**config.mk**
```make
export PLATFORM = asap7
export DESIGN_NAME = vx_operands_arb
export DESIGN_NICKNAME = d
export VERILOG_FILES = /design/src/rtl/vx_operands_arb_pkg.sv /design/src/rtl/vx_operands_arb_buf.sv /design/src/rtl/vx_operands_arb.sv
export SDC_FILE = /design/constraint.sdc
export NUM_CORES = 1
export LEC_CHECK = 0
export ABC_CLOCK_PERIOD_IN_PS = 629
export BUFFER_PORTS_ARGS = -buffer_cell BUFx2_ASAP7_75t_R
export CAP_MARGIN = 30
export CORE_ASPECT_RATIO = 1.5
export CORE_MARGIN = 2
export CORE_UTILIZATION = 57
export CORNER = BC
export DETAILED_ROUTE_END_ITERATION = 8
export GPL_ROUTABILITY_DRIVEN = 0
export PLACE_DENSITY = 0.82
export REMOVE_ABC_BUFFERS = 1
export SETUP_SLACK_MARGIN = 20.0
export SLEW_MARGIN = 10
export SYNTH_ARGS = -nofsm -noshare
export SYNTH_HDL_FRONTEND = slang
export SYNTH_SLANG_ARGS = --single-unit
```
**constraint.sdc**
```tcl
# times in ps, capacitances in fF
create_clock -name clk -period 629 [get_ports clk]
set_input_delay 62.9 -clock clk [delete_from_list [all_inputs] [get_ports clk]]
set_output_delay 62.9 -clock clk [all_outputs]
set_load 2 [all_outputs]
```
**src/rtl/vx_operands_arb_pkg.sv**
```systemverilog
// Shared constants and helpers for the operands arbiter.
// The payload itself is opaque to this block; only its width (DATAW) is
// passed in, so nothing payload-specific lives here.
package vx_operands_arb_pkg;

  // Depth of the registered output buffer behind the arbiter.
  localparam int unsigned BUF_DEPTH = 2;

  // Round-robin candidate index: `offset` positions after `base`, modulo `n`.
  function automatic int unsigned rr_index(input int unsigned base,
                                           input int unsigned offset,
                                           input int unsigned n);
    return (base + offset) % n;
  endfunction

endpackage

```
**src/rtl/vx_operands_arb_buf.sv**
```systemverilog
// Two-entry registered FIFO that decouples downstream ready from the
// arbiter's input-side ready.
// Ports:
//   clk, reset_n  - clock, asynchronous active-low reset
//   push_i        - write push_data_i at the tail (only when space_o)
//   push_data_i   - entry to write
//   pop_i         - drop the head entry (only when valid_o)
//   space_o       - fewer than BUF_DEPTH entries held
//   valid_o       - at least one entry held
//   head_o        - oldest entry
module vx_operands_arb_buf
  import vx_operands_arb_pkg::*;
#(
  parameter int unsigned WIDTH = 8
) (
  input  logic             clk,
  input  logic             reset_n,
  input  logic             push_i,
  input  logic [WIDTH-1:0] push_data_i,
  input  logic             pop_i,
  output logic             space_o,
  output logic             valid_o,
  output logic [WIDTH-1:0] head_o
);

  localparam logic [1:0] FULL_CNT = 2'(BUF_DEPTH);

  logic [1:0]       count_q;
  logic [WIDTH-1:0] head_q;
  logic [WIDTH-1:0] tail_q;

  assign space_o = (count_q != FULL_CNT);
  assign valid_o = (count_q != 2'd0);
  assign head_o  = head_q;

  always_ff @(posedge clk or negedge reset_n) begin
    if (!reset_n) begin
      count_q <= 2'd0;
      head_q  <= '0;
      tail_q  <= '0;
    end else begin
      case ({push_i, pop_i})
        2'b10: begin
          if (count_q == 2'd0) head_q <= push_data_i;
          else                 tail_q <= push_data_i;
          count_q <= count_q + 2'd1;
        end
        2'b01: begin
          head_q  <= tail_q;
          count_q <= count_q - 2'd1;
        end
        // Push is gated by space, so a simultaneous push/pop only happens
        // with a single entry held: the new entry becomes the head.
        2'b11: head_q <= push_data_i;
        default: ;
      endcase
    end
  end

endmodule

```
**src/rtl/vx_operands_arb.sv**
```systemverilog
// Round-robin arbiter merging NUM_INPUTS operand-collector channels onto one
// dispatch channel, with a 2-entry output buffer and a saturating stall
// counter for the perf subsystem.
// Ports:
//   clk, reset_n - clock, asynchronous active-low reset
//   in_valid     - per-channel valid
//   in_data      - per-channel payload, channel i at [i*DATAW +: DATAW]
//   in_ready     - per-channel ready (at most one bit high)
//   out_valid    - head entry valid
//   out_data     - head payload
//   out_sel      - source channel of the head entry
//   out_ready    - downstream accept
//   perf_stalls  - saturating count of cycles with a request but no space
module vx_operands_arb
  import vx_operands_arb_pkg::*;
#(
  parameter int unsigned NUM_INPUTS = 4,
  parameter int unsigned DATAW      = 64,
  parameter int unsigned PERF_W     = 32
) (
  input  logic                          clk,
  input  logic                          reset_n,
  input  logic [NUM_INPUTS-1:0]         in_valid,
  input  logic [NUM_INPUTS*DATAW-1:0]   in_data,
  output logic [NUM_INPUTS-1:0]         in_ready,
  output logic                          out_valid,
  output logic [DATAW-1:0]              out_data,
  output logic [$clog2(NUM_INPUTS)-1:0] out_sel,
  input  logic                          out_ready,
  output logic [PERF_W-1:0]             perf_stalls
);

  localparam int unsigned SEL_W = $clog2(NUM_INPUTS);

  logic [SEL_W-1:0]      last_q;
  logic [NUM_INPUTS-1:0] grant;
  logic [SEL_W-1:0]      grant_idx;
  logic [DATAW-1:0]      grant_data;
  logic                  space;
  logic                  push;
  logic                  pop;
  logic [PERF_W-1:0]     stalls_q;

  // Scan from last+1 upward; the first valid channel wins.
  always_comb begin
    int unsigned idx;
    idx        = 0;
    grant      = '0;
    grant_idx  = '0;
    grant_data = '0;
    for (int unsigned k = 1; k <= NUM_INPUTS; k++) begin
      idx = rr_index(32'(last_q), k, NUM_INPUTS);
      if ((grant == '0) && in_valid[idx]) begin
        grant[idx] = 1'b1;
        grant_idx  = SEL_W'(idx);
        grant_data = in_data[idx*DATAW +: DATAW];
      end
    end
  end

  // Ready depends only on in_valid and registered state, never on out_ready.
  assign in_ready = grant & {NUM_INPUTS{space}};
  assign push     = (|grant) & space;
  assign pop      = out_valid & out_ready;

  vx_operands_arb_buf #(
    .WIDTH (DATAW + SEL_W)
  ) u_buf (
    .clk         (clk),
    .reset_n     (reset_n),
    .push_i      (push),
    .push_data_i ({grant_data, grant_idx}),
    .pop_i       (pop),
    .space_o     (space),
    .valid_o     (out_valid),
    .head_o      ({out_data, out_sel})
  );

  // last resets to NUM_INPUTS-1 so channel 0 has first priority.
  always_ff @(posedge clk or negedge reset_n) begin
    if (!reset_n) begin
      last_q   <= SEL_W'(NUM_INPUTS - 1);
      stalls_q <= '0;
    end else begin
      if (push) last_q <= grant_idx;
      if ((|in_valid) && !space && (stalls_q != '1))
        stalls_q <= stalls_q + PERF_W'(1);
    end
  end

  assign perf_stalls = stalls_q;

endmodule

```
**asap7_excerpts/config.mk**
```make
# Excerpt of asap7/config.mk
# The design's config.mk overrides what is set with ?=.
export DONT_USE_CELLS          = *x1p*_ASAP7* *xp*_ASAP7*
export DONT_USE_CELLS          += SDF* ICG*
export MIN_ROUTING_LAYER       ?= M2
export MIN_CLK_ROUTING_LAYER   ?= M4
export MAX_ROUTING_LAYER       ?= M7
```
**asap7_excerpts/tech.lef**
```lef
# Excerpt of asap7/lef/asap7_tech_1x_201209.lef
LAYER M2
  TYPE ROUTING ;
  DIRECTION HORIZONTAL ;
  WIDTH 0.018 ;
  PITCH 0.045 0.036 ;
END M2
LAYER M3
  TYPE ROUTING ;
  DIRECTION VERTICAL ;
  PITCH 0.036 ;
  WIDTH 0.018 ;
END M3
LAYER M4
  TYPE ROUTING ;
  DIRECTION HORIZONTAL ;
  PITCH 0.048 ;
  WIDTH 0.024 ;
END M4
LAYER M5
  TYPE ROUTING ;
  DIRECTION VERTICAL ;
  PITCH 0.048 ;
  WIDTH 0.024 ;
END M5
LAYER M6
  TYPE ROUTING ;
  DIRECTION HORIZONTAL ;
  PITCH 0.064 ;
  WIDTH 0.032 ;
END M6
LAYER M7
  TYPE ROUTING ;
  DIRECTION VERTICAL ;
  PITCH 0.064 ;
  WIDTH 0.032 ;
  TYPE ROUTING ;
  DIRECTION VERTICAL ;
END M7
# Excerpt of asap7/lef/asap7sc7p5t_28_R_1x_220121a.lef
SITE asap7sc7p5t
  CLASS CORE ;
  SIZE 0.054 BY 0.270 ;
END asap7sc7p5t
```
**asap7_excerpts/setRC.tcl**
```tcl
# Excerpt of asap7/setRC.tcl
# kohm/um and fF/um, for estimates until the routed wires are extracted.
set_layer_rc -layer M2 -resistance 4.62311E-02 -capacitance 1.84542E-01
set_layer_rc -layer M3 -resistance 3.63251E-02 -capacitance 1.53955E-01
set_layer_rc -layer M4 -resistance 2.03083E-02 -capacitance 1.89434E-01
set_layer_rc -layer M5 -resistance 1.93005E-02 -capacitance 1.71593E-01
set_layer_rc -layer M6 -resistance 1.18619E-02 -capacitance 1.76146E-01
set_layer_rc -layer M7 -resistance 1.25311E-02 -capacitance 1.47030E-01
set_wire_rc -signal -resistance 3.23151E-02 -capacitance 1.73323E-01
set_wire_rc -clock -resistance 5.13971E-02 -capacitance 1.44549E-01
```
**asap7_excerpts/cells.lib**
```liberty
/* Excerpt of the cell library that the flow read, with its values unchanged. Cells: for some kinds
   of gate, the type with the most total area after synthesis of run 1. Some cells of the worst
   setup path after synthesis of run 1 are included. Some of that path's arcs have their delay
   table, with only the index points near the path's slews and loads. Where several tables fit an
   arc's edges, the slowest sets its delay; tables that set no delay on this path are left out.
   Further tables are examples, with their first few index points only. All files have the units and
   conditions of the first. Other cells, attributes and tables are omitted. */
/* asap7/lib/NLDM/asap7sc7p5t_AO_RVT_FF_nldm_211120.lib.gz */
library (asap7sc7p5t_AO_RVT_FF_nldm_211120) {
  delay_model : table_lookup;
  capacitive_load_unit (1,ff);
  leakage_power_unit : "1pW";
  time_unit : "1ps";
  voltage_unit : "1V";
  nom_temperature : 0;
  nom_voltage : 0.77;
  operating_conditions (PVT_0P77V_0C) {
    process : 1;
    temperature : 0;
    voltage : 0.77;
  }
  lu_table_template (delay_template_7x7_x1) {
    variable_1 : input_net_transition;
    variable_2 : total_output_net_capacitance;
  }
  cell (AO21x1_ASAP7_75t_R) {
    area : 0.08748;
    leakage_power () {
      value : 82.0151;
    }
    pin (Y) {
      direction : output;
      function : "(A1 * A2) + (B)";
    }
    pin (A1) {
      direction : input;
      capacitance : 0.620008;
    }
    pin (A2) {
      direction : input;
      capacitance : 0.634173;
    }
    pin (B) {
      direction : input;
      capacitance : 0.634463;
    }
  }
  cell (AOI22x1_ASAP7_75t_R) {
    area : 0.1458;
    pin (Y) {
      direction : output;
      function : "(!A1 * !B1) + (!A1 * !B2) + (!A2 * !B1) + (!A2 * !B2)";
      timing () {
        related_pin : "B1";
        timing_sense : negative_unate;
        timing_type : combinational;
        when : "(!A1 * A2 * B2)";
        cell_rise (delay_template_7x7_x1) {
          index_1 ("10, 20, 40");
          index_2 ("0.72, 1.44, 2.88");
          values ( \
            "10.5773, 12.4419, 16.1565", \
            "12.6833, 14.7445, 18.5666", \
            "15.7451, 18.2002, 22.6703" \
          );
        }
      }
    }
    pin (A1) {
      direction : input;
      capacitance : 1.19891;
    }
    pin (A2) {
      direction : input;
      capacitance : 1.33496;
    }
    pin (B1) {
      direction : input;
      capacitance : 1.10319;
    }
    pin (B2) {
      direction : input;
      capacitance : 1.24856;
    }
  }
}
/* asap7/lib/NLDM/asap7sc7p5t_OA_RVT_FF_nldm_211120.lib.gz */
library (asap7sc7p5t_OA_RVT_FF_nldm_211120) {
  lu_table_template (delay_template_7x7_x1) {
    variable_1 : input_net_transition;
    variable_2 : total_output_net_capacitance;
  }
  cell (OA21x2_ASAP7_75t_R) {
    area : 0.10206;
    leakage_power () {
      value : 118.393;
    }
    pin (Y) {
      direction : output;
      function : "(A1 * B) + (A2 * B)";
      timing () {
        related_pin : "B";
        timing_sense : positive_unate;
        timing_type : combinational;
        when : "(A1 * !A2)";
        cell_fall (delay_template_7x7_x1) {
          index_1 ("10, 20");
          index_2 ("2.88, 5.76, 11.52");
          values ( \
            "16.2854, 20.017, 26.9148", \
            "19.4093, 23.1649, 30.0666" \
          );
        }
      }
    }
    pin (A1) {
      direction : input;
      capacitance : 0.618357;
    }
    pin (A2) {
      direction : input;
      capacitance : 0.64849;
    }
    pin (B) {
      direction : input;
      capacitance : 0.636321;
    }
  }
}
/* asap7/lib/NLDM/asap7sc7p5t_SIMPLE_RVT_FF_nldm_211120.lib.gz */
library (asap7sc7p5t_SIMPLE_RVT_FF_nldm_250407) {
  lu_table_template (delay_template_7x7) {
    variable_1 : input_net_transition;
    variable_2 : total_output_net_capacitance;
  }
  cell (AND2x2_ASAP7_75t_R) {
    area : 0.08748;
    pin (Y) {
      direction : output;
      function : "(A * B)";
      timing () {
        related_pin : "A";
        timing_sense : positive_unate;
        timing_type : combinational;
        cell_fall (delay_template_7x7) {
          index_1 ("5, 10, 20");
          index_2 ("1.44, 2.88, 5.76");
          values ( \
            "14.7889, 17.0451, 20.8803", \
            "16.4898, 18.7461, 22.5859", \
            "19.8157, 22.0731, 25.917" \
          );
        }
      }
    }
    pin (A) {
      direction : input;
      capacitance : 0.565527;
    }
    pin (B) {
      direction : input;
      capacitance : 0.577011;
    }
  }
  cell (OR3x1_ASAP7_75t_R) {
    area : 0.08748;
    pin (Y) {
      direction : output;
      function : "(A) + (B) + (C)";
      timing () {
        related_pin : "A";
        timing_sense : positive_unate;
        timing_type : combinational;
        cell_fall (delay_template_7x7) {
          index_1 ("10, 20");
          index_2 ("0.72, 1.44");
          values ( \
            "19.2306, 21.7854", \
            "22.079, 24.6317" \
          );
        }
      }
    }
    pin (A) {
      direction : input;
      capacitance : 0.653695;
    }
    pin (B) {
      direction : input;
      capacitance : 0.613187;
    }
    pin (C) {
      direction : input;
      capacitance : 0.646268;
    }
  }
}
/* asap7/lib/NLDM/asap7sc7p5t_SEQ_RVT_FF_nldm_220123.lib */
library (asap7sc7p5t_SEQ_RVT_FF_nldm_220123) {
  power_lut_template (passive_power_template_7x1) {
    variable_1 : input_transition_time;
  }
  cell (DFFASRHQNx1_ASAP7_75t_R) {
    area : 0.37908;
    leakage_power () {
      value : 190.671;
    }
    pin (QN) {
      direction : output;
      function : "IQN";
    }
    pin (CLK) {
      direction : input;
      capacitance : 0.503152;
      internal_power () {
        when : "(!D * !RESETN * !SETN * !QN)";
        rise_power (passive_power_template_7x1) {
          index_1 ("5, 10");
          values ( \
            "0.3345, 0.32966" \
          );
        }
      }
    }
    pin (D) {
      direction : input;
      capacitance : 0.623429;
    }
    pin (RESETN) {
      direction : input;
      capacitance : 0.802909;
    }
    pin (SETN) {
      direction : input;
      capacitance : 1.16446;
    }
    ff (IQN,IQNN) {
      clear : "!SETN";
      clocked_on : "CLK";
      next_state : "!D";
      preset : "!RESETN";
    }
  }
}
```
======== Word-level counts from Yosys, hierarchy flattened ========
Index checks and enable logic that the tools add are counted.
operators by class
  magnitude comparators ................... 8
  bitwise gates (word level) .............. 7
  shift operators ......................... 4
  eq/ne operators ......................... 6
  reduce and logical (&&, ||, !) cells .... 21
  muxes and demuxes ....................... 31
  $add $sub $neg .......................... 7
operators by type and width
  kind                                                  number
  indexed part select 256 x 9 -> 64 bit                 4
  two-way mux 64 bit                                    4
  case mux 66 bit (3 select lines)                      1
  two-way mux 66 bit                                    1
  adder 32 x 1 -> 32 bit (second input constant)        1
  != test 32 bit (second input constant)                1
  two-way mux 4 bit                                     4
  zero test 4 bit                                       3
  < comparator 2 x 3 -> 1 bit (second input constant)   4
  OR 4 bit                                              3
  logical AND 1 bit                                     9
  binary-select mux 1 bit (select 2 bit)                4
  demux 1 bit (select 2 bit)                            4
  >= comparator 2 x 1 -> 1 bit (second input constant)  4
  two-way mux 1 bit                                     8
  two-way mux 2 bit                                     4
  OR reduction 4 bit                                    2
  adder 2 x 1 -> 2 bit (second input constant)          3
  adder 2 bit (second input constant)                   2
  AND 4 bit                                             1
  equality test 2 bit (second input constant)           2
  case mux 2 bit (2 select lines)                       1
  AND reduction 2 bit                                   2
  nonzero test 2 bit                                    2
  9 further kinds                                       10
storage, ports and cells
  register bits after elaboration ......... 168
  output and inout bits ................... 103
  logic and storage cells ................. 89
  input bits .............................. 263

======== Longest topological paths before layout ========
Gate-level depths: netlist of run 1.
  word-level depth ........................ 20
  depth in mapped cells ................... 11
  gate-level depth less buffers ........... 7

======== By module ========
From an unflattened synthesis of run 1, not the netlist that was laid out.
unflattened totals
  cell total of the unflattened synthesis .. 2558
  area total of the unflattened synthesis .. 298.351 um^2
modules (own cells, without submodules)
  module               cells an instance  area each (um^2)  seq. area each (um^2)  times used
  vx_operands_arb      1829               199.965           12.889                 1
  vx_operands_arb_buf  729                98.386            50.797                 1

======== Worst setup path after synthesis of run 1 ========
Ideal clock, no wire load.
  path kind ............................... input port to flip-flop
  start ................................... input port in_valid[0]
  end ..................................... register u_buf.head_q[63] (netlist: u_buf.head_o[63])
  library setup time ...................... 15.4 ps
  path buffers ............................ 2
  arrival time ............................ 235.6 ps
  required time ........................... 613.6 ps
  slack ................................... 378.0 ps
  stages .................................. 9
  path through ............................ BUFx6f > OR2x6 > OR5x1 > OA21x2 > BUFx6f > AND2x2 > OR3x1 > OA211x2 > AOI22x1
between the ends
  word-level cells in the longest chain between the ends .. 17
  elaborated cells on any way between the ends .. 35
  those cells by class .................... 4 x eq/ne; 18 x mux; 4 x bitwise; 9 x reduce/logical
ends and longest elaborated chain
  item                                                                           RTL line                   source
  from (decl)                                                                    vx_operands_arb.sv:23      input logic [NUM_INPUTS-1:0] in_valid,
  binary-select mux 1 bit (select 2 bit)                                         vx_operands_arb.sv:53      if ((grant == '0) && in_valid[idx]) begin
  two-way mux 1 bit (implied by the code)                                        vx_operands_arb.sv:53
  two-way mux 4 bit                                                              vx_operands_arb.sv:53
  zero test 4 bit                                                                vx_operands_arb.sv:53
  logical AND 1 bit                                                              vx_operands_arb.sv:53
  two-way mux 4 bit                                                              vx_operands_arb.sv:53
  zero test 4 bit                                                                vx_operands_arb.sv:53
  logical AND 1 bit                                                              vx_operands_arb.sv:53
  two-way mux 4 bit                                                              vx_operands_arb.sv:53
  zero test 4 bit                                                                vx_operands_arb.sv:53
  logical AND 1 bit                                                              vx_operands_arb.sv:53
  two-way mux 4 bit                                                              vx_operands_arb.sv:53
  OR reduction 4 bit                                                             vx_operands_arb.sv:63      assign push = (|grant) & space;
  AND 1 bit                                                                      vx_operands_arb.sv:63
  equality test 2 bit or equality test 2 x 1 -> 1 bit (tied branches)            vx_operands_arb_buf.sv:42  case ({push_i, pop_i})
  != test 2 x 1 -> 1 bit (no source line) or nonzero test 3 bit (tied branches)  --
  AND reduction 2 bit (no source line)                                           --
  to (signal assigned)                                                           vx_operands_arb_buf.sv:44  if (count_q == 2'd0) head_q <= push_data_i;
  to (signal assigned)                                                           vx_operands_arb_buf.sv:49  head_q <= tail_q;
  to (signal assigned)                                                           vx_operands_arb_buf.sv:54  2'b11: head_q <= push_data_i;
  to (decl)                                                                      vx_operands_arb_buf.sv:29  logic [WIDTH-1:0] head_q;
Parallel ways exist; a longest one is shown, timed or not. The select of a mux whose other input is x is not followed.
A chain may end at the register's enable or synchronous reset.

======== Worst setup path after layout of run 1 ========
  start ................................... register last_q[0]
  end ..................................... register u_buf.tail_q[13]
between the ends
  word-level cells in the longest chain between the ends .. 19
  elaborated cells on any way between the ends .. 57
  those cells by class .................... 4 x add/sub; 8 x order compare; 1 x eq/ne; 4 x shift; 24 x mux; 4 x bitwise; 12 x reduce/logical
ends and longest elaborated chain
  item                                                                                               RTL line                   source
  from (decl)                                                                                        vx_operands_arb.sv:35      logic [SEL_W-1:0] last_q;
  from (signal assigned)                                                                             vx_operands_arb.sv:82      last_q <= SEL_W'(NUM_INPUTS - 1);
  from (signal assigned)                                                                             vx_operands_arb.sv:85      if (push) last_q <= grant_idx;
  adder 2 x 1 -> 2 bit                                                                               vx_operands_arb_pkg.sv:13  return (base + offset) % n;
  < comparator 2 x 3 -> 1 bit (implied by the code) or >= comparator 2 x 1 -> 1 bit (tied branches)  vx_operands_arb.sv:54      grant[idx] = 1'b1;
  logical AND 1 bit (implied by the code)                                                            vx_operands_arb.sv:54
  two-way mux 1 bit (implied by the code)                                                            vx_operands_arb.sv:54
  demux 1 bit (select 2 bit)                                                                         vx_operands_arb.sv:54
  two-way mux 4 bit                                                                                  vx_operands_arb.sv:53
  zero test 4 bit                                                                                    vx_operands_arb.sv:53
  logical AND 1 bit                                                                                  vx_operands_arb.sv:53
  [... 3 more ...]                                                                                   --
  two-way mux 4 bit                                                                                  vx_operands_arb.sv:53
  zero test 4 bit                                                                                    vx_operands_arb.sv:53
  logical AND 1 bit                                                                                  vx_operands_arb.sv:53
  two-way mux 4 bit                                                                                  vx_operands_arb.sv:53
  OR reduction 4 bit                                                                                 vx_operands_arb.sv:63
  AND 1 bit                                                                                          vx_operands_arb.sv:63
  equality test 2 bit                                                                                vx_operands_arb_buf.sv:42
  AND reduction 2 bit (no source line)                                                               --
  to (signal assigned)                                                                               vx_operands_arb_buf.sv:45  else tail_q <= push_data_i;
  to (decl)                                                                                          vx_operands_arb_buf.sv:30  logic [WIDTH-1:0] tail_q;
Parallel ways exist; a longest one is shown, timed or not. The select of a mux whose other input is x is not followed.

======== Use of the excerpt's cells after synthesis of run 1 ========
instances and area
  cell              number  area of all instances (um^2)
  DFFASRHQNx1       168     63.685
  OA21x2            451     46.029
  AO21x1            275     24.057
  OR3x1             32      2.799
  AND2x2            13      1.137
  AOI22x1           2       0.292
  other types (36)  1266    118.652
  all cells         2207    256.652

======== Slew, load and delay along the worst setup path after synthesis of run 1 ========
Ideal clock, no wire load.
start of the path
  path kind ............................... input port to flip-flop
  input arrival ........................... 62.9 ps
arc by arc
  cell     pins   transitions  slew at the input (ps)  fanout  load capacitance (fF)  cell delay (ps)  output arrival (ps)
  BUFx6f   A->Y   fall->fall   0.0                     9       6.91                   12.1             75.0
  OR2x6    A->Y   fall->fall   9.2                     4       2.40                   19.0             94.1
  OR5x1    E->Y   fall->fall   7.6                     1       0.63                   31.5             125.6
  OA21x2   B->Y   fall->fall   10.8                    2       3.93                   17.9             143.5
  BUFx6f   A->Y   fall->fall   14.2                    10      7.25                   17.0             160.5
  AND2x2   A->Y   fall->fall   9.7                     3       3.12                   19.0             179.5
  OR3x1    A->Y   fall->fall   11.3                    1       0.44                   18.6             198.1
  OA211x2  C->Y   fall->fall   7.2                     1       1.10                   27.1             225.2
  AOI22x1  B1->Y  fall->rise   10.4                    1       0.62                   10.4             235.6
end of the path
  arrival time ............................ 235.6 ps
  required time ........................... 613.6 ps
  slack ................................... 378.0 ps

==> impl_metrics.tcl, run 1 <==
set metrics [dict create \
    yosysTopAreaCell "DFFASRHQNx1" \
    synth_cell_types 42 \
    crit_type "flip-flop to flip-flop" \
    rsz0062_at_grt "false" \
    die_area_um2 639 \
    place_hpwl_um 4960 \
    drive_gt1_frac 0.415 \
    ff_latch_area_um2 63.7 \
    drtIter0Drc 403 \
    ir_worst_vdd_mv 4.83 \
    diodes 0 \
    cts_buffers 17 \
    synth_flop_cell "DFFASRHQNx1" \
    grt_start_max_net_pins 134 \
    critPathMaxStageDelay_ps 56 \
    yosysWarnings 1 \
    cts_setup_buffers 0 \
    required_ps 672 \
    yosysMostFrequentCell "OA21x2" \
    final_hold_viol_count 0 \
    cpLargestDelayFamily "buffers and inverters" \
    path_clk_slew_ps 11 \
    timing.setup.tns_ps 0 \
    worst_setup_path_end_kind "flip-flop" \
    setup_slack_ps 158 \
    tightest_slew_ps 330 \
    die_w_um 21.3 \
    core_um2 442 \
    grt_pass1_vias 20300 \
    ctsResizeCount 0 \
    drc 0 \
    final_util 0.655 \
    cts-root-buf "BUFx8" \
    wl_m3_um 3550 \
    htree_levels 4 \
    finalWirelength_um 7000 \
    drtAntennaViolNets 0 \
    start_util 0.581 \
    port_buffers 365 \
    seq_area_frac_synth 0.248 \
    syn2layout_area_growth_pct 12.7 \
    wl_m4_um 870 \
    io_pins 366 \
    max-cap-violations 0 \
    report.final.setup_viol 0 \
    drtPass1Iterations 4 \
    highest_layer "M6" \
    m2Wirelength_um 2180 \
    clock-sinks 168 \
    p_total_w 0.00426 \
    nFillCells 2452 \
    slew_headroom -0.0310 \
    syn_area_per_cell_um2 0.116 \
    avgRoutedWirePerCell_um 2.52 \
    cts_hold_buf 0 \
    cts.path.max_buffers 2 \
    vias_per_cell 8.06 \
    grt_pass1_wl_um 10600 \
    leakagePower_nw 163 \
    worstPathMaxFanout 125 \
    track_usage 0.127 \
    std_cell_rows 95 \
    cp-start-kind "flip-flop" \
    finalClockSkew_ps 5.60 \
    ys_top_cells_by_area "DFFASRHQNx1 25%, OA21x2 18%, AO21x1 9.4%, NAND2x1 9.2%, AOI221x1 5.0%" \
    vias 22400 \
    synth_common_cells "451 x OA21x2, 275 x AO21x1, 270 x NAND2x1, 232 x INVx1, 168 x DFFASRHQNx1" \
    pre_cts_ws_ps 199 \
    hp-class "input pin to async pin" \
    ys_async_sr_fraction 1.00 \
    violations "max-slew violations" \
    crit_top_cell "BUFx6f" \
    synth_top_area_share 0.248 \
    synth_cells 2207 \
    critPathBufInv 3 \
    period_needed_ps 471 \
    die_h_um 30.0 \
    nets 2836 \
    final.period_utilization 0.749 \
    overflow 0 \
    slew_viol_final 20 \
    outcome "complete, but fails checks" \
    ys_ff_latch 168 \
    fmax_mhz 2120 \
    multiInputGateArea_um2 164 \
    cts_tree "done" \
    crit_arrival_ps 515 \
    crit_path_top_delay_cell "DFFASRHQNx1" \
    syn_area_um2 257 \
    worstPathCellList "BUFx6f -> BUFx6f -> AO21x1 -> AO21x2 -> BUFx6f -> OR2x2 -> AO32x1 -> AND3x1 -> AOI21x1" \
    clk_latency_ps 62 \
    power.density_nw_per_um2 14700 \
]
## report_power, final
part / leakage [nW] / total, W / internal [W] / switching, W
Clock: 6.86 / 0.000476 / 0.000295 / 0.000181
Sequential: 20.5 / 0.000804 / 0.000658 / 0.000146
Combinational: 136 / 0.00298 / 0.00154 / 0.00144
## metrics by stage
stage	std cells	instance area, µm²	hold WS (ps)
finish	2775	289	12.7
global route	2775	289	14.3
CTS	2773	289	13.4
detailed placement	2742	281	39.8
global placement	2739	280	38.7
floorplan	2164	246	37.1
## path summary, 6_finish.rpt
kind,endpoint,cells after the start,slack (ps),from
max reg2reg,u_buf.tail_q[13]$_DFFE_PN0P_,9,158,last_q[0]$_DFFE_PN1P_
min reg2reg,perf_stalls[31]$_DFFE_PN0P_,1,40,perf_stalls[31]$_DFFE_PN0P_
max,u_buf.tail_q[13]$_DFFE_PN0P_,9,158,last_q[0]$_DFFE_PN1P_
min in group clk,u_buf.count_q[1]$_DFFE_PN0P_,3,29,out_ready
max in group asynchronous,u_buf.tail_q[39]$_DFFE_PN0P_,2,483,reset_n
min,u_buf.head_o[24]$_DFFE_PN0P_,1,13,reset_n
## routing by layer
| layer | vias up | global-route usage |
|---|---|---|
| M1 | 8293 | - |
| M2 | 12100 | 0.254 |
| M3 | 1720 | 0.276 |
| M4 | 259 | 0.0389 |
| M5 | 5 | 0.0454 |
| M6 | 0 | 0 |
| M7 | - | 0 |
## final cells by class
cell class / instances / share of cell area
multi-input combinational: 1593 / 0.569
clock inverter: 8 / 0.00318
sequential: 168 / 0.220
tap: 190 / 0.0192
tie: 168 / 0.0254
timing repair buffer: 390 / 0.105
inverter: 235 / 0.0360
clock buffer: 23 / 0.0220
## state kept, by name (all words and copies together) (netlist names)
register and flops:
last_q 2, perf_stalls 32, u_buf.tail_q 66, u_buf.count_q 2, u_buf.head_o 66
## cells in the final DEF, fill, tap and decap left out, types with 6 or more instances in the layout
cell type / n
OR3x1: 31
NAND2x1: 270
OR2x2: 78
BUFx3: 11
INVx1: 231
AOI21x1: 73
BUFx6f: 10
NOR2x1: 13
AOI221x1: 63
AND2x2: 13
OR4x1: 9
AO22x2: 63
OAI21x1: 7
AND3x1: 131
AO21x1: 272
DFFASRHQNx1: 168
OA211x2: 6
TIEHIx1: 168
AO32x1: 63
BUFx16f: 20
BUFx2: 365
OA21x2: 451
XNOR2x2: 20
## logic make-up after synthesis
family                    synth area share
AOI/OAI and AO/OA                    0.432
xor gates and xnor gates            0.0131
buffers and inverters                0.111
DFF                                  0.248
other                             0.000170
and+or+nand+nor                      0.195
## worst register-to-register path, delay by kind of cell (launching register included)
kind,cells,stage delay [ps]
flops,1,56
simple gates,2,130
compound gates,4,117
buf+inv,3,151
Note: power is estimated with default switching activity, not from simulation.
==> run 2: changes to the inputs <==
--- a/config.mk
+++ b/config.mk
@@ -5,7 +5,7 @@
 export SDC_FILE = /design/constraint.sdc
 export NUM_CORES = 1
 export LEC_CHECK = 0
-export ABC_CLOCK_PERIOD_IN_PS = 629
+export ABC_CLOCK_PERIOD_IN_PS = 480
 export BUFFER_PORTS_ARGS = -buffer_cell BUFx2_ASAP7_75t_R
 export CAP_MARGIN = 30
 export CORE_ASPECT_RATIO = 1.5
==> constraint.sdc (replaced) <==
# times in ps, capacitances in fF
create_clock -name clk -period 480 [get_ports clk]
set_input_delay 48 -clock clk [delete_from_list [all_inputs] [get_ports clk]]
set_output_delay 48 -clock clk [all_outputs]
set_load 2 [all_outputs]
==> run 2 against run 1 <==
Compared with the run above:
- power up 31%
- clock skew down 0.23 ps
- sequential share of layout area down 0.070 points
- cell count up 0.61%
- worst hold slack about the same
- sequential cell count unchanged
- register-to-register slack worse by 120 ps
- final area up 0.32%
- via count up 0.78%
- the run now ends clean
- non-clock buffer count up 16
==> impl_metrics.tcl, run 2 (synthesized netlist as in run 1, its figures left out) <==
set metrics [dict create \
    instances_no_fill 2792 \
    syn2layout_area_growth_pct 13.0 \
    path_clk_slew_ps 11 \
    ir_worst_vdd_mv 10.1 \
    cp-start-kind "flip-flop" \
    grt_pass1_vias 20500 \
    reg2reg_depth 9 \
    cts_setup_buffers 0 \
    hp-class "input pin to async pin" \
    period_needed_ps 444 \
    m4_usage 0.0454 \
    required_ps 527 \
    io_pins 366 \
    worst_setup_path_end_kind "flip-flop" \
    overflow 0 \
    cts_tree "done" \
    max-cap-violations 0 \
    use_m3 0.270 \
    die_w_um 21.3 \
    use_m2 0.266 \
    worstPathMaxFanout 113 \
    critPathMaxStageDelay_ps 93 \
    grt_start_max_net_pins 115 \
    report.final.setup_viol 0 \
    finalWirelength_um 7160 \
    drtAntennaViolNets 0 \
    grt-busiest-layer "M3" \
    drc 0 \
    die_area_um2 639 \
    die_h_um 30.0 \
    crit_top_cell "OA21x2" \
    worstPathCellList "INVx6 -> BUFx6f -> BUFx3 -> NAND2x1 -> OA21x2 -> OA21x2 -> AO32x1 -> AND3x1 -> AOI221x1" \
    timing.setup.tns_ps 0 \
    place_hpwl_um 5040 \
    cts-root-buf "BUFx8" \
    start_util 0.581 \
    cts.path.max_buffers 2 \
    power.density_nw_per_um2 19200 \
    layout_common_cells "451 x OA21x2, 368 x BUFx2, 272 x AO21x1, 270 x NAND2x1, 231 x INVx1" \
    r2r_end "u_buf.head_o[55]$_DFFE_PN0P_" \
    final_hold_viol_count 0 \
    layout_commonest_cell "OA21x2" \
    track_usage 0.129 \
    leakagePower_nw 164 \
    drtIter0Drc 428 \
    slew_headroom 0.107 \
    clk_latency_ps 61 \
    clock-sinks 168 \
    drive_gt1_frac 0.419 \
    finalClockSkew_ps 5.38 \
    grt_pass1_wl_um 10800 \
    outcome "complete, no violations" \
    numPlacedInstances 2756 \
    core_um2 442 \
    htree_levels 4 \
    slew_viol_final 0 \
    crit_cells 9 \
    fmax_mhz 2250 \
    crit_arrival_ps 491 \
    ff2ff_setup_slack_ps 36 \
    rsz0062_at_grt "false" \
    r2r_start "last_q[0]$_DFFE_PN1P_" \
    vias 22600 \
    final.period_utilization 0.925 \
    vias_per_cell 8.08 \
    port_buffers 365 \
    std_cell_rows 95 \
    nets 2852 \
    crit_type "flip-flop to flip-flop" \
    setup.worst_path.start "last_q[0]$_DFFE_PN1P_" \
    tightest_slew_ps 286 \
    avgRoutedWirePerCell_um 2.57 \
    drtPass1Iterations 4 \
    diodes 0 \
    crit_path_top_delay_cell "DFFASRHQNx1" \
    cts_buffers 17 \
    critPathBufInv 3 \
    cpLargestDelayFamily "buffers and inverters" \
]
## run 2: cell count changes in the layout (fill, tap and decap cells not counted), moves of 2 or more
cell / delta
BUFx3: +11
BUFx12: -2
BUFx6f: +5
BUFx2: +3
INVx4: +2
## run 2: how the worst max path moves through the flow
stage / to / slack, ps
after CTS: u_buf.head_o[30]$_DFFE_PN0P_ / 90
after global placement: u_buf.head_o[55]$_DFFE_PN0P_ / 100
after global routing: u_buf.head_o[55]$_DFFE_PN0P_ / 34
after floorplan: u_buf.head_o[14]$_DFFE_PN0P_ / -1558
after detailed placement: u_buf.head_o[30]$_DFFE_PN0P_ / 97
final: u_buf.head_o[55]$_DFFE_PN0P_ / 36
## run 2: what timing repair did
action	CTS	global route
gates resized for setup	0	0
hold buffers	1	1
hold endpoints to repair	28	1
## run 2: layout make-up
| cell class | instances | area [µm²] |
|---|---|---|
| Fill cell | 2468 | 152 |
| Clock inverter | 9 | 0.802 |
| Multi-Input combinational cell | 1593 | 164 |
| Clock buffer | 23 | 6.15 |
| Tap cell | 190 | 5.54 |
| Sequential cell | 168 | 63.7 |
| Tie cell | 168 | 7.35 |
| Timing Repair Buffer | 406 | 31.8 |
| Inverter | 235 | 10.4 |
## run 2: power breakdown
part	switching (W)	internal (W)	leakage (nW)
Clock	0.000243	0.000371	6.67
Combinational	0.00188	0.00202	137
Sequential	0.000199	0.000860	20.5
Total	0.00233	0.00325	164
## run 2: metrics by stage
stage | cell area [µm²] | total power (W) | utilization | hold slack, ps | setup slack, ps
2_1_floorplan | 246 | 0.00371 | - | 22.2 | -1558
3_3_place_gp | 282 | 0.00483 | 0.638 | 39.0 | 99.8
3_5_place_dp | 282 | 0.00490 | 0.639 | 39.2 | 97.0
4_1_cts | 289 | 0.00552 | 0.655 | 1.90 | 89.5
5_1_grt | 290 | 0.00573 | 0.657 | 11.2 | 34.4
6_report | 290 | 0.00557 | 0.657 | 12.7 | 35.9
## run 2: worst register-to-register path, stage delays in order (launching register included)
cell	delay, ps
DFFASRHQNx1	93
INVx6	30
BUFx6f	29
BUFx3	152
NAND2x1	41
OA21x2	20
OA21x2	16
AO32x1	21
AND3x1	20
AOI221x1	11
## run 2: per-layer routing
| layer | wire (µm) | share of wire |
|---|---|---|
| M6 | 0 | 0 |
| M4 | 1000 | 0.14 |
| M3 | 3530 | 0.49 |
| M7 | 0 | 0 |
| M5 | 422 | 0.059 |
| M2 | 2210 | 0.31 |
==> run 3: changes to the inputs <==
--- a/config.mk
+++ b/config.mk
@@ -5,7 +5,7 @@
 export SDC_FILE = /design/constraint.sdc
 export NUM_CORES = 1
 export LEC_CHECK = 0
-export ABC_CLOCK_PERIOD_IN_PS = 480
+export ABC_CLOCK_PERIOD_IN_PS = 565
 export BUFFER_PORTS_ARGS = -buffer_cell BUFx2_ASAP7_75t_R
 export CAP_MARGIN = 30
 export CORE_ASPECT_RATIO = 1.5
@@ -15,6 +15,7 @@
 export DETAILED_ROUTE_END_ITERATION = 8
 export GPL_ROUTABILITY_DRIVEN = 0
 export PLACE_DENSITY = 0.82
+export RECOVER_POWER = 100
 export REMOVE_ABC_BUFFERS = 1
 export SETUP_SLACK_MARGIN = 20.0
 export SLEW_MARGIN = 10
==> constraint.sdc (replaced) <==
# times in ps, capacitances in fF
create_clock -name clk -period 565 [get_ports clk]
set_input_delay 56.5 -clock clk [delete_from_list [all_inputs] [get_ports clk]]
set_output_delay 56.5 -clock clk [all_outputs]
set_load 2 [all_outputs]
==> run 3 against run 2 <==
Compared with the run above:
- the run now ends with max-capacitance violations, max-slew violations unresolved
- worst hold slack better by 7.6 ps
- clock skew down 0.69 ps
- maximum frequency down 11%
- critical path type unchanged
==> impl_metrics.tcl, run 3 (synthesized netlist as in run 1, its figures left out) <==
set metrics [dict create \
    outcome "complete, but fails checks" \
    violations "max-capacitance violations, max-slew violations" \
    worstPathMaxFanout 90 \
    required_ps 607 \
    report.final.setup_viol 0 \
    fmax_mhz 2010 \
    rsz0062_at_grt "false" \
    worst_setup_path_end_kind "flip-flop" \
    comb_power_share 0.703 \
    setup_slack_ps 67.3 \
    start_util 0.581 \
    max-cap-violations 1 \
    drtAntennaViolNets 0 \
    tightest_slew_ps 338 \
    die_area_um2 639 \
    numPlacedInstances 2746 \
    cts-root-buf "BUFx8" \
    finalWirelength_um 7070 \
    cp-start-kind "flip-flop" \
    io_pins 366 \
    ir_worst_vdd_mv 8.64 \
    slew_viol_final 63 \
    drtPass1Iterations 4 \
    instances_no_fill 2780 \
    std_cell_rows 95 \
    final_hold_viol_count 0 \
    finalClockSkew_ps 4.68 \
    track_usage 0.128 \
    cts_setup_buffers 0 \
    layout_commonest_cell "OA21x2" \
    layout_common_cells "451 x OA21x2, 374 x BUFx2, 274 x AO21x1, 270 x NAND2x1, 231 x INVx1" \
    core_um2 442 \
    clk_latency_ps 61 \
    grt_pass1_wl_um 10700 \
    cts_buffers 17 \
    internal_power_w 0.00277 \
    stdcell_area_um2 289 \
    crit_arrival_ps 540 \
    final_util 0.653 \
    switching_share 0.415 \
    diodes 0 \
    p_clk_frac 0.108 \
    ff2ff_setup_slack_ps 67 \
    grt_start_max_net_pins 98 \
    timing.setup.tns_ps 0 \
    cts_tree "done" \
    seqPwrFrac 0.189 \
    path_clk_slew_ps 10 \
    dpl_cell_area_um2 281 \
    leakagePower_nw 162 \
    cts.path.max_buffers 2 \
    drc 0 \
    port_buffers 365 \
    avgRoutedWirePerCell_um 2.54 \
    period_needed_ps 498 \
    die_w_um 21.3 \
    syn2layout_area_growth_pct 12.5 \
    pre_cts_ws_ps 182 \
    power.density_nw_per_um2 16400 \
    slew_headroom -0.0565 \
    die_h_um 30.0 \
    htree_levels 4 \
    hp-class "input pin to async pin" \
    crit_type "flip-flop to flip-flop" \
    vias_per_cell 8.16 \
    final.period_utilization 0.881 \
    clock-sinks 168 \
    overflow 0 \
    p_switching_w 0.00197 \
    place_hpwl_um 4940 \
    drive_gt1_frac 0.415 \
    reg2reg_depth 8 \
    vias 22700 \
    nets 2842 \
    drtIter0Drc 347 \
    grt_pass1_vias 20500 \
]
==> run 3: changes by cell type in the layout (fill, tap and decap cells not counted), sizes merged <==
cell	change
CKINVDC	+1
BUF	-13
==> run 3: area by class of cell <==
cell class | instances | area, µm²
fill | 2437 | 153
tap | 190 | 5.54
timing repair buffer | 396 | 30.5
inverter | 235 | 10.4
clock inverter | 10 | 1.05
clock buffer | 20 | 5.89
tie | 168 | 7.35
multi-input combinational | 1593 | 164
sequential | 168 | 63.7
==> run 3: path summary, 6_finish.rpt <==
kind,startpoint,to
worst max-delay path,last_q[0]$_DFFE_PN1P_,u_buf.tail_q[55]$_DFFE_PN0P_
worst min-delay path,reset_n,u_buf.tail_q[28]$_DFFE_PN0P_
worst max register to register,last_q[0]$_DFFE_PN1P_,u_buf.tail_q[55]$_DFFE_PN0P_
worst min register to register,u_buf.head_o[63]$_DFFE_PN0P_,u_buf.head_o[63]$_DFFE_PN0P_
max in group asynchronous,reset_n,u_buf.head_o[59]$_DFFE_PN0P_
min in group clk,out_ready,u_buf.count_q[1]$_DFFE_PN0P_
==> run 3: routing by layer <==
layer,routed length [µm],track usage,share of wire,vias up
M1,-,-,-,8304
M2,2240,0.268,0.32,12200
M3,3460,0.266,0.49,1868
M4,972,0.0408,0.14,246
M5,373,0.0448,0.053,8
M6,1,0.0000949,0.00014,8
M7,23,0.00366,0.0033,-
==> run 3: power by group through the flow <==
stage               sequential, W  clock, W  combinational (W)
floorplan                0.000957         0            0.00242
global placement         0.000899         0            0.00319
detailed placement       0.000904         0            0.00326
CTS                      0.000895  0.000513            0.00326
global route             0.000907  0.000526            0.00345
finish                   0.000897  0.000511            0.00333
==> run 3: worst max-delay path: stages, from the launching register on <==
cell         delay (ps)
DFFASRHQNx1          88
INVx6                36
OR3x1                33
AO21x1               82
BUFx6f               48
AO21x1               41
AO32x1               25
AND3x1               16
AOI21x1              10
==> run 3: stage by stage <==
| stage | power (W) | hold WS [ps] |
|---|---|---|
| 2_1_floorplan | 0.00338 | 30.7 |
| 3_3_place_gp | 0.00409 | 39.1 |
| 3_5_place_dp | 0.00416 | 39.1 |
| 4_1_cts | 0.00467 | 17.8 |
| 5_1_grt | 0.00488 | 16.9 |
| 6_report | 0.00473 | 20.4 |
==> run 3: repair_timing <==
| item | 4_1_cts | 5_1_grt |
|---|---|---|
| hold buffers | 0 | 1 |
| endpoints found under the hold margin | 0 | 2 |
| resized for setup | 0 | 0 |
